**src/rtl/uart_rx.sv**
```systemverilog
// UART receiver: 2-FF input synchronizer, mid-bit sampling from an internal divider,
// LSB-first framing with one start and one stop bit, framing-error and break handling.
module uart_rx #(
  parameter int CLKS_PER_BIT = 5208,
  parameter int DATA_BITS    = 9
) (
  input  logic                 clk,
  input  logic                 reset,
  input  logic                 RX_in,
  output logic [DATA_BITS-1:0] RX_data,
  output logic                 RX_valid,
  output logic                 RX_err,
  output logic                 RX_busy
);

  localparam int CW = $clog2(CLKS_PER_BIT);
  localparam int BW = $clog2(DATA_BITS + 1);
  localparam logic [CW-1:0] CNT_HALF  = CW'(CLKS_PER_BIT / 2 - 1);
  localparam logic [CW-1:0] CNT_LAST  = CW'(CLKS_PER_BIT - 1);
  localparam logic [BW-1:0] BITS_LAST = BW'(DATA_BITS - 1);

  typedef enum logic [2:0] {
    S_IDLE,
    S_START,
    S_DATA,
    S_STOP,
    S_BREAK
  } state_t;

  state_t               r_state;
  state_t               w_state_nxt;
  logic                 r_rx_meta;
  logic                 r_rx_s;
  logic [CW-1:0]        r_clk_cnt;
  logic [BW-1:0]        r_bit_cnt;
  logic [DATA_BITS-1:0] r_shreg;
  logic                 w_shift;
  logic                 w_valid_set;
  logic                 w_err_set;

  // Synchronizer presets to the idle (high) level so reset never looks like a start bit
  always_ff @(posedge clk or posedge reset) begin
    if (reset) begin
      r_rx_meta <= 1'b1;
      r_rx_s    <= 1'b1;
    end else begin
      r_rx_meta <= RX_in;
      r_rx_s    <= r_rx_meta;
    end
  end

  always_ff @(posedge clk or posedge reset) begin
    if (reset) r_state <= S_IDLE;
    else       r_state <= w_state_nxt;
  end

  always_comb begin
    w_state_nxt = r_state;
    w_shift     = 1'b0;
    w_valid_set = 1'b0;
    w_err_set   = 1'b0;
    case (r_state)
      S_IDLE:
        if (!r_rx_s) w_state_nxt = S_START;
      S_START:
        if (r_clk_cnt == CNT_HALF) w_state_nxt = r_rx_s ? S_IDLE : S_DATA;
      S_DATA:
        if (r_clk_cnt == CNT_LAST) begin
          w_shift = 1'b1;
          if (r_bit_cnt == BITS_LAST) w_state_nxt = S_STOP;
        end
      S_STOP:
        // Leaving at mid-stop gives half a bit of slack to catch a back-to-back start
        if (r_clk_cnt == CNT_LAST) begin
          if (r_rx_s) begin
            w_valid_set = 1'b1;
            w_state_nxt = S_IDLE;
          end else begin
            w_err_set   = 1'b1;
            w_state_nxt = S_BREAK;
          end
        end
      S_BREAK:
        if (r_rx_s) w_state_nxt = S_IDLE;
      default:
        w_state_nxt = S_IDLE;
    endcase
  end

  always_ff @(posedge clk or posedge reset) begin
    if (reset) begin
      r_clk_cnt <= '0;
      r_bit_cnt <= '0;
    end else begin
      if ((w_state_nxt != r_state) || (r_state == S_IDLE) || (r_state == S_BREAK) ||
          ((r_state == S_DATA) && (r_clk_cnt == CNT_LAST)))
        r_clk_cnt <= '0;
      else
        r_clk_cnt <= r_clk_cnt + CW'(1);
      if (r_state == S_START)
        r_bit_cnt <= '0;
      else if (w_shift)
        r_bit_cnt <= r_bit_cnt + BW'(1);
    end
  end

  // Shift right so the first (LSB) bit ends up at bit 0 after DATA_BITS samples
  always_ff @(posedge clk) begin
    if (w_shift) r_shreg <= {r_rx_s, r_shreg[DATA_BITS-1:1]};
  end

  always_ff @(posedge clk or posedge reset) begin
    if (reset) begin
      RX_data  <= '0;
      RX_valid <= 1'b0;
      RX_err   <= 1'b0;
    end else begin
      RX_valid <= w_valid_set;
      RX_err   <= w_err_set;
      if (w_valid_set) RX_data <= r_shreg;
    end
  end

  assign RX_busy = (r_state != S_IDLE);

endmodule
```
**config.mk**
```make
export PLATFORM = asap7
export DESIGN_NAME = uart_rx
export DESIGN_NICKNAME = d
export VERILOG_FILES = /design/src/rtl/uart_rx.sv
export SDC_FILE = /design/constraint.sdc
export NUM_CORES = 1
export LEC_CHECK = 0
export BUFFER_PORTS_ARGS = -buffer_cell BUFx2_ASAP7_75t_R
export CAP_MARGIN = 10
export CORE_MARGIN = 1.5
export CORE_UTILIZATION = 54
export CORNER = WC
export DETAILED_ROUTE_END_ITERATION = 10
export GPL_ROUTABILITY_DRIVEN = 0
export PLACE_DENSITY = 0.77
export SYNTH_ARGS = -nofsm -noshare
export SYNTH_HDL_FRONTEND = slang
export SYNTH_SLANG_ARGS = --single-unit
```
**constraint.sdc**
```tcl
# times in ps, capacitances in fF
create_clock -name clk -period 470 [get_ports clk]
set_input_delay 94 -clock clk [delete_from_list [all_inputs] [get_ports clk]]
set_output_delay 94 -clock clk [all_outputs]
set_load 1 [all_outputs]
```
Yosys cells after proc, flatten, opt, wreduce, memory -nomap -nowiden --
Cells that the tools add are included.
Storage, ports and cells: register bits 42, input bits 3, output and inout bits 12, word-level logic and storage cells 46
Cells by class: add/sub/neg operators 2, eq/ne operators 8, mux-type cells 20, reductions and logical operators 7
Operators by type and width (number):
- 3-bit two-way mux | 7
- 3-bit case mux with 5 select lines | 1
- 13-bit by 1-bit adder with 13-bit output (second input constant) | 1
- 13-bit by 12-bit equality test with 1-bit output (second input constant) | 1
- 13-bit equality test (second input constant) | 1
- 13-bit two-way mux | 1
- 1-bit two-way mux | 8
- 4-bit two-way mux | 2
- 3-bit by 2-bit equality test with 1-bit output (second input constant) | 2
- 4-bit by 1-bit adder with 4-bit output (second input constant) | 1
- 4-bit equality test (second input constant) | 1
- 3-bit by 1-bit equality test with 1-bit output (second input constant) | 1
- 3-bit equality test (second input constant) | 1
- 3-bit zero test | 1
- 1-bit logical OR | 3
- 3-bit != test | 1
- 3-bit nonzero test | 1
- 2-bit two-way mux | 1
- 2-bit nonzero test | 1
- 1-bit logical AND | 1

Longest topological paths before layout --
Gate-level depths: netlist of run 1.
depth after elaboration 9, depth in mapped cells 6

Least setup slack after synthesis of run 1 --
Ideal clock, no wire load.
path kind register to register, from register r_clk_cnt[2], to register r_clk_cnt[12], library setup time 36.1 ps, data arrival time 447.3 ps, slack -13.3 ps, cell stages (with the launch flop) 6, buffers on the path 0, period minus slack after synthesis 483.3 ps, path through DFFASRHQNx1 > OR5x2 > OR3x2 > OR5x1 > OAI21x1 > AND4x2
On the way: cells in the longest elaborated chain, start to end 8
Ends and longest elaborated chain:
- from (decl) | line 34 | logic [CW-1:0] r_clk_cnt;
- from (signal assigned) | line 99 | r_clk_cnt <= r_clk_cnt + CW'(1);
- 13-bit equality test / 13-bit by 12-bit equality test with 1-bit output (equally long branches)
- 3-bit two-way mux, on equally long branches | line 74, 66, 68
- 3-bit case mux with 5 select lines | line 62 | case (r_state)
- 3-bit != test | line 95 | if ((w_state_nxt != r_state) || (r_state == S_IDLE) || (r_state == S_BREAK) ||
- 1-bit logical OR (3 in series) | line 95
- 13-bit two-way mux (*) | line 95
Mark *: on every way between the ends. The rest lies on a longest branch, timed or not. A chain may end at the register's enable or synchronous reset.

Worst setup path in the final report of run 1 --
from register r_clk_cnt[1], to register r_clk_cnt[12]
Same word-level chain as after synthesis.

==> flow_summary.ini, run 1 <==
[timing]
relSlewSlack_pct = 53.90
setup_tns_ps = 0
timing.final.crit_share_pct = 97.98
rsz0062_at_grt = no
finalMaxSlewViolations = 0
period_minus_slack_ps = 460.5
fin_ws_ps = 9.502
finalHoldViolations = 0
hold_slack_ps = 26.01
tightest_slew_ps = 147.5
finClkSkew_ps = 10.78
fmax_ghz = 2.172
setup-violations-final = 0

[power]
static-leakage-power_uw = 0.3884
power_density_mw_per_mm2 = 3370
vdd_ir_drop_max_mv = 1.854

[setup_path]
arrival_ps = 519
crit_required_ps = 529
critPathCaptureType = register
r2r_end = r_clk_cnt[12]$_DFF_PP0_
reg2reg_depth = 5
critical_path.max_fanout = 4
reg2reg_from = r_clk_cnt[1]$_DFF_PP0_
r2r_slack_ps = 10
startpoint_type = register
path_class = reg2reg

[place]
placed_area_um2 = 33.07
port-buffer-count = 14
dp.cells = 299
hpwl_um = 319
place_ws_ps = 15.09

[synthesis]
synthFlopType = DFFASRHQNx1
async_flop_share_pct = 78.57
synth.top_cell.area_share_pct = 44.07
synth_commonest_cells = DFFASRHQNx1 (33), INVx1 (27), NAND2x1 (20)
synth_top_area_cell = DFFASRHQNx1
yosys.cell_count.top_type = DFFASRHQNx1
syn_inst = 191
synth_area_um2 = 28.39
ys_ff_latch = 42
yosysWarningCount = 1
netlist_top_cells_area = DFFASRHQNx1 (44%), DFFHQNx1 (9.2%), NAND2x1 (6.2%), AND3x1 (5.2%), AND2x2 (4.3%)
netlist-cell-type-count = 29
yosysSeqAreaShare_pct = 53.31
avgSynthCellArea_um2 = 0.1486

[final_layout]
stdcell_area_um2 = 34.35
nets = 258
fin_cells = 308
drive_gt1_share_pct = 30.47
area_growth_pct = 21.01
antenna_cells = 0

[clocking]
post-cts-setup-buffers = 0
numCtsBuffers = 5
clock-sinks = 42
cts_buffer_depth = 2
clock_latency_ps = 85
cts_tree = done
clockRootBuffer = BUFx2
path_clk_slew_ps = 62
cts_resized = 0
htreeDepth = 2

[run]
cap_violations = 0

[worst_hold_path]
min_from = RX_in
hold_class = in2reg
hold-path-endpoint = r_rx_meta$_DFF_PP1_
hold_depth = 2

[route]
wl_per_cell_um = 1.364
first_pass_iters = 2
ant_nets = 0
vias = 1803
routed_wl_um = 420
drc = 0
viasPerCell = 5.854
dr.first_iter.drc_count = 30

[grt]
grt_pass1_vias = 1649
grt_max_degree = 23
gr-total-overflow = 0
gr-usage-all-layers_pct = 5.371
grt_pass1_wl_um = 719

[floorplanning]
rows = 26
coreArea_um2 = 50.80
num_io_pins = 15
die-area_um2 = 105.1
start_util_pct = 55.88
die_h_um = 10.25
die_w_um = 10.25

[run_status]
status = finished, final reports clean
==> registers in the layout, summed over array words and instances, names as in the netlist <==
signal and cells:
r_bit_cnt 4, RX_data 9, r_shreg 9, r_rx_meta 1, RX_err 1, r_rx_s 1, r_clk_cnt 13, r_state 3
RX_valid 1
==> report_power, final <==
| part | internal (µW) | leakage (µW) | switching, µW | total [µW] |
|---|---|---|---|---|
| sequential | 55.5 | 0.0947 | 0.177 | 55.8 |
| clock | 27.6 | 0.0179 | 28.8 | 56.4 |
| combinational | 0.396 | 0.276 | 2.91 | 3.58 |
| total | 83.5 | 0.388 | 31.9 | 116 |
==> worst max path at each step <==
stage	startpoint	endpoint	depth (start not counted)
CTS	r_clk_cnt[1]$_DFF_PP0_	r_clk_cnt[12]$_DFF_PP0_	5
detailed placement	r_clk_cnt[1]$_DFF_PP0_	r_clk_cnt[12]$_DFF_PP0_	5
finish	r_clk_cnt[1]$_DFF_PP0_	r_clk_cnt[12]$_DFF_PP0_	5
global route	r_clk_cnt[1]$_DFF_PP0_	r_clk_cnt[12]$_DFF_PP0_	5
floorplan	r_clk_cnt[3]$_DFF_PP0_	r_clk_cnt[12]$_DFF_PP0_	5
global placement	r_clk_cnt[1]$_DFF_PP0_	r_clk_cnt[12]$_DFF_PP0_	5
==> critical path: stages (launching register included) <==
cell	delay (ps)
DFFASRHQNx1	120
OR5x2	91
OR3x2	57
OR5x1	90
OAI21x1	26
AND4x2	53
==> per-layer routing <==
| metal | up-vias | global-route usage, % | wire length [µm] |
|---|---|---|---|
| M7 | - | 0 | 0 |
| M6 | 0 | 0 | 0 |
| M5 | 0 | 1.230 | 8 |
| M4 | 11 | 2.136 | 37 |
| M3 | 82 | 10.13 | 200 |
| M2 | 983 | 12.80 | 173 |
| M1 | 727 | - | - |
==> placed cells by master (no fill, tap or decap), drive strengths merged, types with 4 or more instances in the layout <==
master,netlist,layout
AND5,4,4
OR3,6,6
DFFASRHQN,33,33
BUF,7,38
AND4,11,11
TIEHI,1,33
NAND2,20,20
DFFHQN,9,9
AOI21,8,8
AND3,17,17
NOR2,4,4
AND2,14,14
OA21,10,10
INV,27,28
==> through the flow <==
step,power [µW],utilization [%]
2_1_floorplan,60.59,-
3_3_place_gp,61.27,65.10
3_5_place_dp,61.28,65.10
4_1_cts,116.9,67.62
5_1_grt,120.2,67.62
6_report,115.8,67.62
==> kinds of logic after synthesis <==
kind of cell    count (synthesis)  synth area share (%)
compound gates                 25                 9.553
buf+inv                        34                 6.009
simple gates                   84                 28.09
xor+xnor                        5                 2.876
other cells                     1                0.1541
flops                          42                 53.31
==> layout make-up <==
class                           instances  area (µm²)
Clock inverter                          2      0.4082
Timing Repair Buffer                   32       2.347
Multi-Input combinational cell        114       11.50
Tap cell                               52       1.516
Clock buffer                            6      0.8019
Fill cell                             264       16.45
Inverter                               27       1.196
Tie cell                               33       1.443
Sequential cell                        42       15.13
==> repair_timing <==
item	CTS	global route
hold buffers	1	0
setup endpoints to repair	0	0
hold endpoints to repair	1	0
Note: power is estimated with default switching activity, not from simulation.
==> run 2, diff against run 1 <==
--- a/config.mk
+++ b/config.mk
@@ -5,14 +5,15 @@
 export SDC_FILE = /design/constraint.sdc
 export NUM_CORES = 1
 export LEC_CHECK = 0
+export ABC_AREA = 1
 export BUFFER_PORTS_ARGS = -buffer_cell BUFx2_ASAP7_75t_R
 export CAP_MARGIN = 10
 export CORE_MARGIN = 1.5
-export CORE_UTILIZATION = 54
+export CORE_UTILIZATION = 40
 export CORNER = WC
 export DETAILED_ROUTE_END_ITERATION = 10
 export GPL_ROUTABILITY_DRIVEN = 0
-export PLACE_DENSITY = 0.77
+export PLACE_DENSITY_LB_ADDON = 0.25
 export SYNTH_ARGS = -nofsm -noshare
 export SYNTH_HDL_FRONTEND = slang
 export SYNTH_SLANG_ARGS = --single-unit
==> run 2 against run 1 <==
Compared with the run above:
- cell count grew 20%
- synthesized cell count grew 24%
- sequential power is essentially flat
- setup slack gained 16 ps
- total power grew 1.7%
- critical path depth grew 4
- combinational power grew 4%
- die area grew 46%
- clock skew shrank 1.4 ps
- global-route usage shrank 1.1 points
==> flow_summary.ini, run 2 <==
[setup_path]
startpoint_type = register
r2r_slack_ps = 26
arrival_ps = 497
path_class = reg2reg
crit_required_ps = 523
startpoint = r_clk_cnt[8]$_DFF_PP0_
reg2reg_from = r_clk_cnt[8]$_DFF_PP0_
reg2reg_depth = 9
critical_path.max_fanout = 5
r2r_end = r_clk_cnt[6]$_DFF_PP0_
critPathCaptureType = register

[floorplanning]
rows = 34
die-area_um2 = 153.9
coreArea_um2 = 85.76
num_io_pins = 15
die_w_um = 12.41
start_util_pct = 41.26
die_h_um = 12.41

[grt]
grt_max_degree = 25
gr-usage-all-layers_pct = 4.276
grt_pass1_wl_um = 853
gr-total-overflow = 0
grt_pass1_vias = 1884

[final_layout]
final_common_cell = INVx1
layout_common_cells = INVx1 (39), DFFASRHQNx1 (33), TIEHIx1 (33)
stdcell_area_um2 = 41.29
drive_gt1_share_pct = 26.58
largest_reg_flops = 13
multiInputGateArea_um2 = 17.13
ff_latch_area_um2 = 15.13
num-fill-cells = 470
nets = 303
fin_cells = 369
area_growth_pct = 16.69
regMostFlops = r_clk_cnt
antenna_cells = 0
top_regs = r_clk_cnt: 13 flops, RX_data: 9 flops, r_shreg: 9 flops

[route]
viasPerCell = 5.220
first_pass_iters = 2
dr.first_iter.drc_count = 14
routed_wl_um = 485
wl_per_cell_um = 1.314
vias = 1926
drc = 0
ant_nets = 0

[place]
dp.cells = 360
port-buffer-count = 14
placed_area_um2 = 40.20
hpwl_um = 374.3
place_ws_ps = 32.63

[power]
power_density_mw_per_mm2 = 2851
static-leakage-power_uw = 0.4861
vdd_ir_drop_max_mv = 1.318

[timing]
setup_tns_ps = 0
setup-violations-final = 0
relSlewSlack_pct = 48.47
hold_slack_ps = 24.33
rsz0062_at_grt = no
timing.final.crit_share_pct = 94.52
finClkSkew_ps = 9.357
tightest_slew_ps = 164.9
period_minus_slack_ps = 444.3
fmax_ghz = 2.251
finalMaxSlewViolations = 0
finalHoldViolations = 0
fin_ws_ps = 25.74

[synthesis]
synth.top_cell.area_share_pct = 35.35
syn_inst = 237
synthFlopType = DFFASRHQNx1
synth_top_area_cell = DFFASRHQNx1
yosysWarningCount = 1
synth_area_um2 = 35.39
avgSynthCellArea_um2 = 0.1493
ys_ff_latch = 42
netlist_top_cells_area = DFFASRHQNx1 (35%), NOR3x2 (8.2%), NOR2x1 (7.7%), DFFHQNx1 (7.4%), NAND2x1 (7.2%)
synth_commonest_cells = INVx1 (40), DFFASRHQNx1 (33), NOR2x1 (31)
netlist-cell-type-count = 30
yosysSeqAreaShare_pct = 42.77
yosys.cell_count.top_type = INVx1
async_flop_share_pct = 78.57

[run_status]
status = finished, final reports clean

[clocking]
cts_buffer_depth = 2
cts_resized = 0
path_clk_slew_ps = 67
clock_latency_ps = 84
clock-sinks = 42
numCtsBuffers = 5
clockRootBuffer = BUFx2
htreeDepth = 2
cts_tree = done

[worst_hold_path]
hold_depth = 2
hold_class = in2reg
hold-path-endpoint = r_rx_meta$_DFF_PP1_
min_from = RX_in

[run]
cap_violations = 0
run 2: per-stage QoR:
stage	utilization (%)	power, µW
floorplan	-	60.76
global placement	46.87	61.47
detailed placement	46.87	61.49
CTS	48.15	119.5
global route	48.15	122.3
finish	48.15	117.7
run 2: timing repair:
| item | CTS | global route |
|---|---|---|
| hold endpoints to repair | 1 | 0 |
| hold buffers | 1 | 0 |
| setup buffers | 0 | 0 |
run 2: worst max-delay path, stage by stage, from the launching register on:
cell	delay [ps]
DFFASRHQNx1	125
NAND2x2	37
INVx4	18
NAND2x2	19
NOR2x2	21
NAND2x2	35
OR2x4	54
NAND2x2	31
BUFx3	48
NOR3x2	20
run 2: layout make-up:
| class | instances | area share (%) |
|---|---|---|
| Clock inverter | 2 | 0.5297 |
| Timing Repair Buffer | 30 | 5.862 |
| Tie cell | 33 | 3.496 |
| Inverter | 45 | 5.226 |
| Clock buffer | 6 | 1.942 |
| Sequential cell | 42 | 36.65 |
| Tap cell | 68 | 4.802 |
| Multi-Input combinational cell | 143 | 41.49 |
run 2: layer usage:
metal,part of all wire (%),GRT usage [%],vias up,routed length [µm]
M7,0,0,-,0
M6,0,0,0,0
M5,2.9,1.429,0,14
M4,4.5,1.152,13,22
M3,48,8.224,51,232
M2,45,10.11,1058,216
M1,-,-,804,-
run 2: kinds of logic after synthesis:
family                 after synthesis  share of synthesized area, %
AND/OR/NAND/NOR                    105                         35.81
buffers and inverters               51                         8.694
flip-flops                          42                         42.77
AO/OA/AOI/OAI                       28                         8.076
XOR/XNOR                            10                         4.532
other                                1                        0.1236
run 2: worst max path at each step:
| stage | endpoint | slack [ps] | depth (start not counted) |
|---|---|---|---|
| floorplan | r_clk_cnt[10]$_DFF_PP0_ | 27 | 8 |
| detailed placement | r_clk_cnt[11]$_DFF_PP0_ | 33 | 8 |
| CTS | r_clk_cnt[12]$_DFF_PP0_ | 20 | 8 |
| global placement | r_clk_cnt[11]$_DFF_PP0_ | 37 | 8 |
| finish | r_clk_cnt[6]$_DFF_PP0_ | 26 | 9 |
| global route | r_clk_cnt[12]$_DFF_PP0_ | 5 | 8 |
run 2: report_power, final:
part	leakage [µW]	switching (µW)	total (µW)	internal, µW
sequential	0.0938	0.168	55.8	55.5
combinational	0.374	2.97	3.74	0.396
clock	0.0185	30.3	58.2	27.9
==> run 3, diff against run 2 <==
==> constraint.sdc (replaced) <==
# times in ps, capacitances in fF
create_clock -name clk -period 415 [get_ports clk]
set_input_delay 83 -clock clk [delete_from_list [all_inputs] [get_ports clk]]
set_output_delay 83 -clock clk [all_outputs]
set_load 1 [all_outputs]
==> run 3 against run 2 <==
Compared with the run above:
- hold slack got worse by 13 ps
- register-to-register slack got worse by 13 ps
- setup slack got worse by 13 ps
- total power rose by 14%
- design area rose by 4.1%
- non-clock buffer count rose by 16
- sequential share of layout area fell by 1.5 points
==> flow_summary.ini, run 3 (same netlist as run 2, synthesis figures left out) <==
[run_status]
status = finished, final reports clean

[setup_path]
critPathCaptureType = register
path_class = reg2reg
r2r_slack_ps = 13
critical_path.max_fanout = 5
reg2reg_from = r_clk_cnt[8]$_DFF_PP0_
arrival_ps = 459
crit_required_ps = 472
startpoint = r_clk_cnt[8]$_DFF_PP0_
startpoint_type = register

[power]
p_total_uw = 133.7
switching_power_uw = 38.27
clock_power_share_pct = 49.6
combPwrFrac_pct = 3.2
static-leakage-power_uw = 0.5315
power_density_mw_per_mm2 = 3111
p_sw_share_pct = 28.61
seq_power_share_pct = 47.2
power.internal_uw = 94.95
vdd_ir_drop_max_mv = 1.580

[floorplanning]
coreArea_um2 = 85.76
die_w_um = 12.41
num_io_pins = 15
die_h_um = 12.41
die-area_um2 = 153.9
start_util_pct = 41.26
rows = 34

[final_layout]
nets = 319
num-fill-cells = 463
largest_reg_flops = 13
fin_cells = 385
final_common_cell = BUFx2
antenna_cells = 0
multiInputGateArea_um2 = 17.19
ff_latch_area_um2 = 15.13
layout_common_cells = BUFx2 (39), INVx1 (38), DFFASRHQNx1 (33), TIEHIx1 (33), NOR2x1 (30)
regMostFlops = r_clk_cnt
area_growth_pct = 21.51
drive_gt1_share_pct = 30.91
top_regs = r_clk_cnt: 13 flops, RX_data: 9 flops, r_shreg: 9 flops

[timing]
tightest_slew_ps = 122.9
period_minus_slack_ps = 401.9
finalHoldViolations = 0
timing.final.crit_share_pct = 96.85
relSlewSlack_pct = 61.59
setup-violations-final = 0
setup_tns_ps = 0
rsz0062_at_grt = yes
fmax_ghz = 2.488
finClkSkew_ps = 9.523
finalMaxSlewViolations = 0

[grt]
grt_max_degree = 18
gr-usage-all-layers_pct = 4.525
gr-total-overflow = 0
grt_pass1_wl_um = 910
grt_pass1_vias = 1995

[clocking]
clock-sinks = 42
cts_buffer_depth = 2
clock_latency_ps = 85
numCtsBuffers = 5
path_clk_slew_ps = 68
cts_tree = done
htreeDepth = 2
clockRootBuffer = BUFx2

[route]
vias = 2012
routed_wl_um = 507
ant_nets = 0
drc = 0
viasPerCell = 5.226
wl_per_cell_um = 1.317
dr.first_iter.drc_count = 41
first_pass_iters = 2

[place]
port-buffer-count = 14
hpwl_um = 395.4
dp.cells = 368

[run]
cap_violations = 0

[worst_hold_path]
hold_class = in2reg
min_from = RX_in
-- run 3: cell count changes in the layout (fill, tap and decap cells not counted) --
cell,previous run,this run
BUFx3,3,6
BUFx2,29,39
INVx6,1,0
BUFx5,1,0
INVx1,39,38
BUFx6f,2,5
INVx2,3,4
INVx5,2,1
INVx3,0,1
BUFx4f,0,1
CKINVDCx6p67,0,1
NOR2x2,5,6
NOR2x1,31,30
-- run 3: metal layers --
| layer | wire [µm] | vias to the layer above | share of wire [%] | track usage, % |
|---|---|---|---|---|
| M1 | - | 837 | - | - |
| M2 | 219 | 1110 | 43 | 10.73 |
| M3 | 252 | 53 | 50 | 8.862 |
| M4 | 23 | 12 | 4.5 | 1.179 |
| M5 | 12 | 0 | 2.4 | 1.321 |
| M6 | 0 | 0 | 0 | 0 |
| M7 | 0 | - | 0 | 0 |
-- run 3: through the flow --
stage	setup WS, ps	utilization (%)	cell area [µm²]	hold slack, ps
global route	-4.913	50.14	43.00	3.100
floorplan	-28.15	-	36.79	64.14
CTS	1.491	49.37	42.34	8.057
global placement	11.97	47.77	40.97	67.70
detailed placement	11.06	47.77	40.97	68.07
finish	13.07	50.14	43.00	11.15
-- run 3: worst max-delay path, stage by stage, from the launching register on --
cell and delay [ps]:
DFFASRHQNx1 118, NAND2x2 37, INVx4 18, NAND2x2 19
NOR2x2 20, NAND2x2 20, BUFx3 38, NOR2x2 27
NAND2x1 33, AND3x1 43
-- run 3: power groups by stage --
stage          clock, µW  sequential, µW  combinational [µW]
2_1_floorplan          0            65.5                3.25
3_3_place_gp           0            65.5                4.11
3_5_place_dp           0            65.5                4.13
4_1_cts             67.7            63.2                4.24
5_1_grt             70.8            63.2                4.72
6_report            66.3            63.2                4.25
-- run 3: worst paths after layout --
check	depth (start not counted)	to
max	9	r_bit_cnt[0]$_DFFE_PP0P_
min reg2reg	1	r_rx_s$_DFF_PP1_
max reg2reg	9	r_bit_cnt[0]$_DFFE_PP0P_
max in group asynchronous	3	r_clk_cnt[11]$_DFF_PP0_
min in group asynchronous	2	r_clk_cnt[9]$_DFF_PP0_
min	2	r_rx_meta$_DFF_PP1_
-- run 3: what timing repair did --
action | 4_1_cts | 5_1_grt
hold buffers | 1 | 0
resized for setup | 0 | 4
pin swaps | 0 | 3
setup buffers | 2 | 6
endpoints found under the hold margin | 1 | 0
gates cloned | 0 | 1
endpoints found under the setup margin | 2 | 19
-- run 3: area by class of cell --
| type | count | area share, % |
|---|---|---|
| well taps | 68 | 4.612 |
| flip-flops and latches | 42 | 35.20 |
| inverters | 45 | 5.053 |
| clock inverters | 2 | 0.9834 |
| tie cells | 33 | 3.357 |
| repair buffers | 46 | 8.952 |
| multi-input cells | 143 | 39.98 |
| clock buffers | 6 | 1.865 |
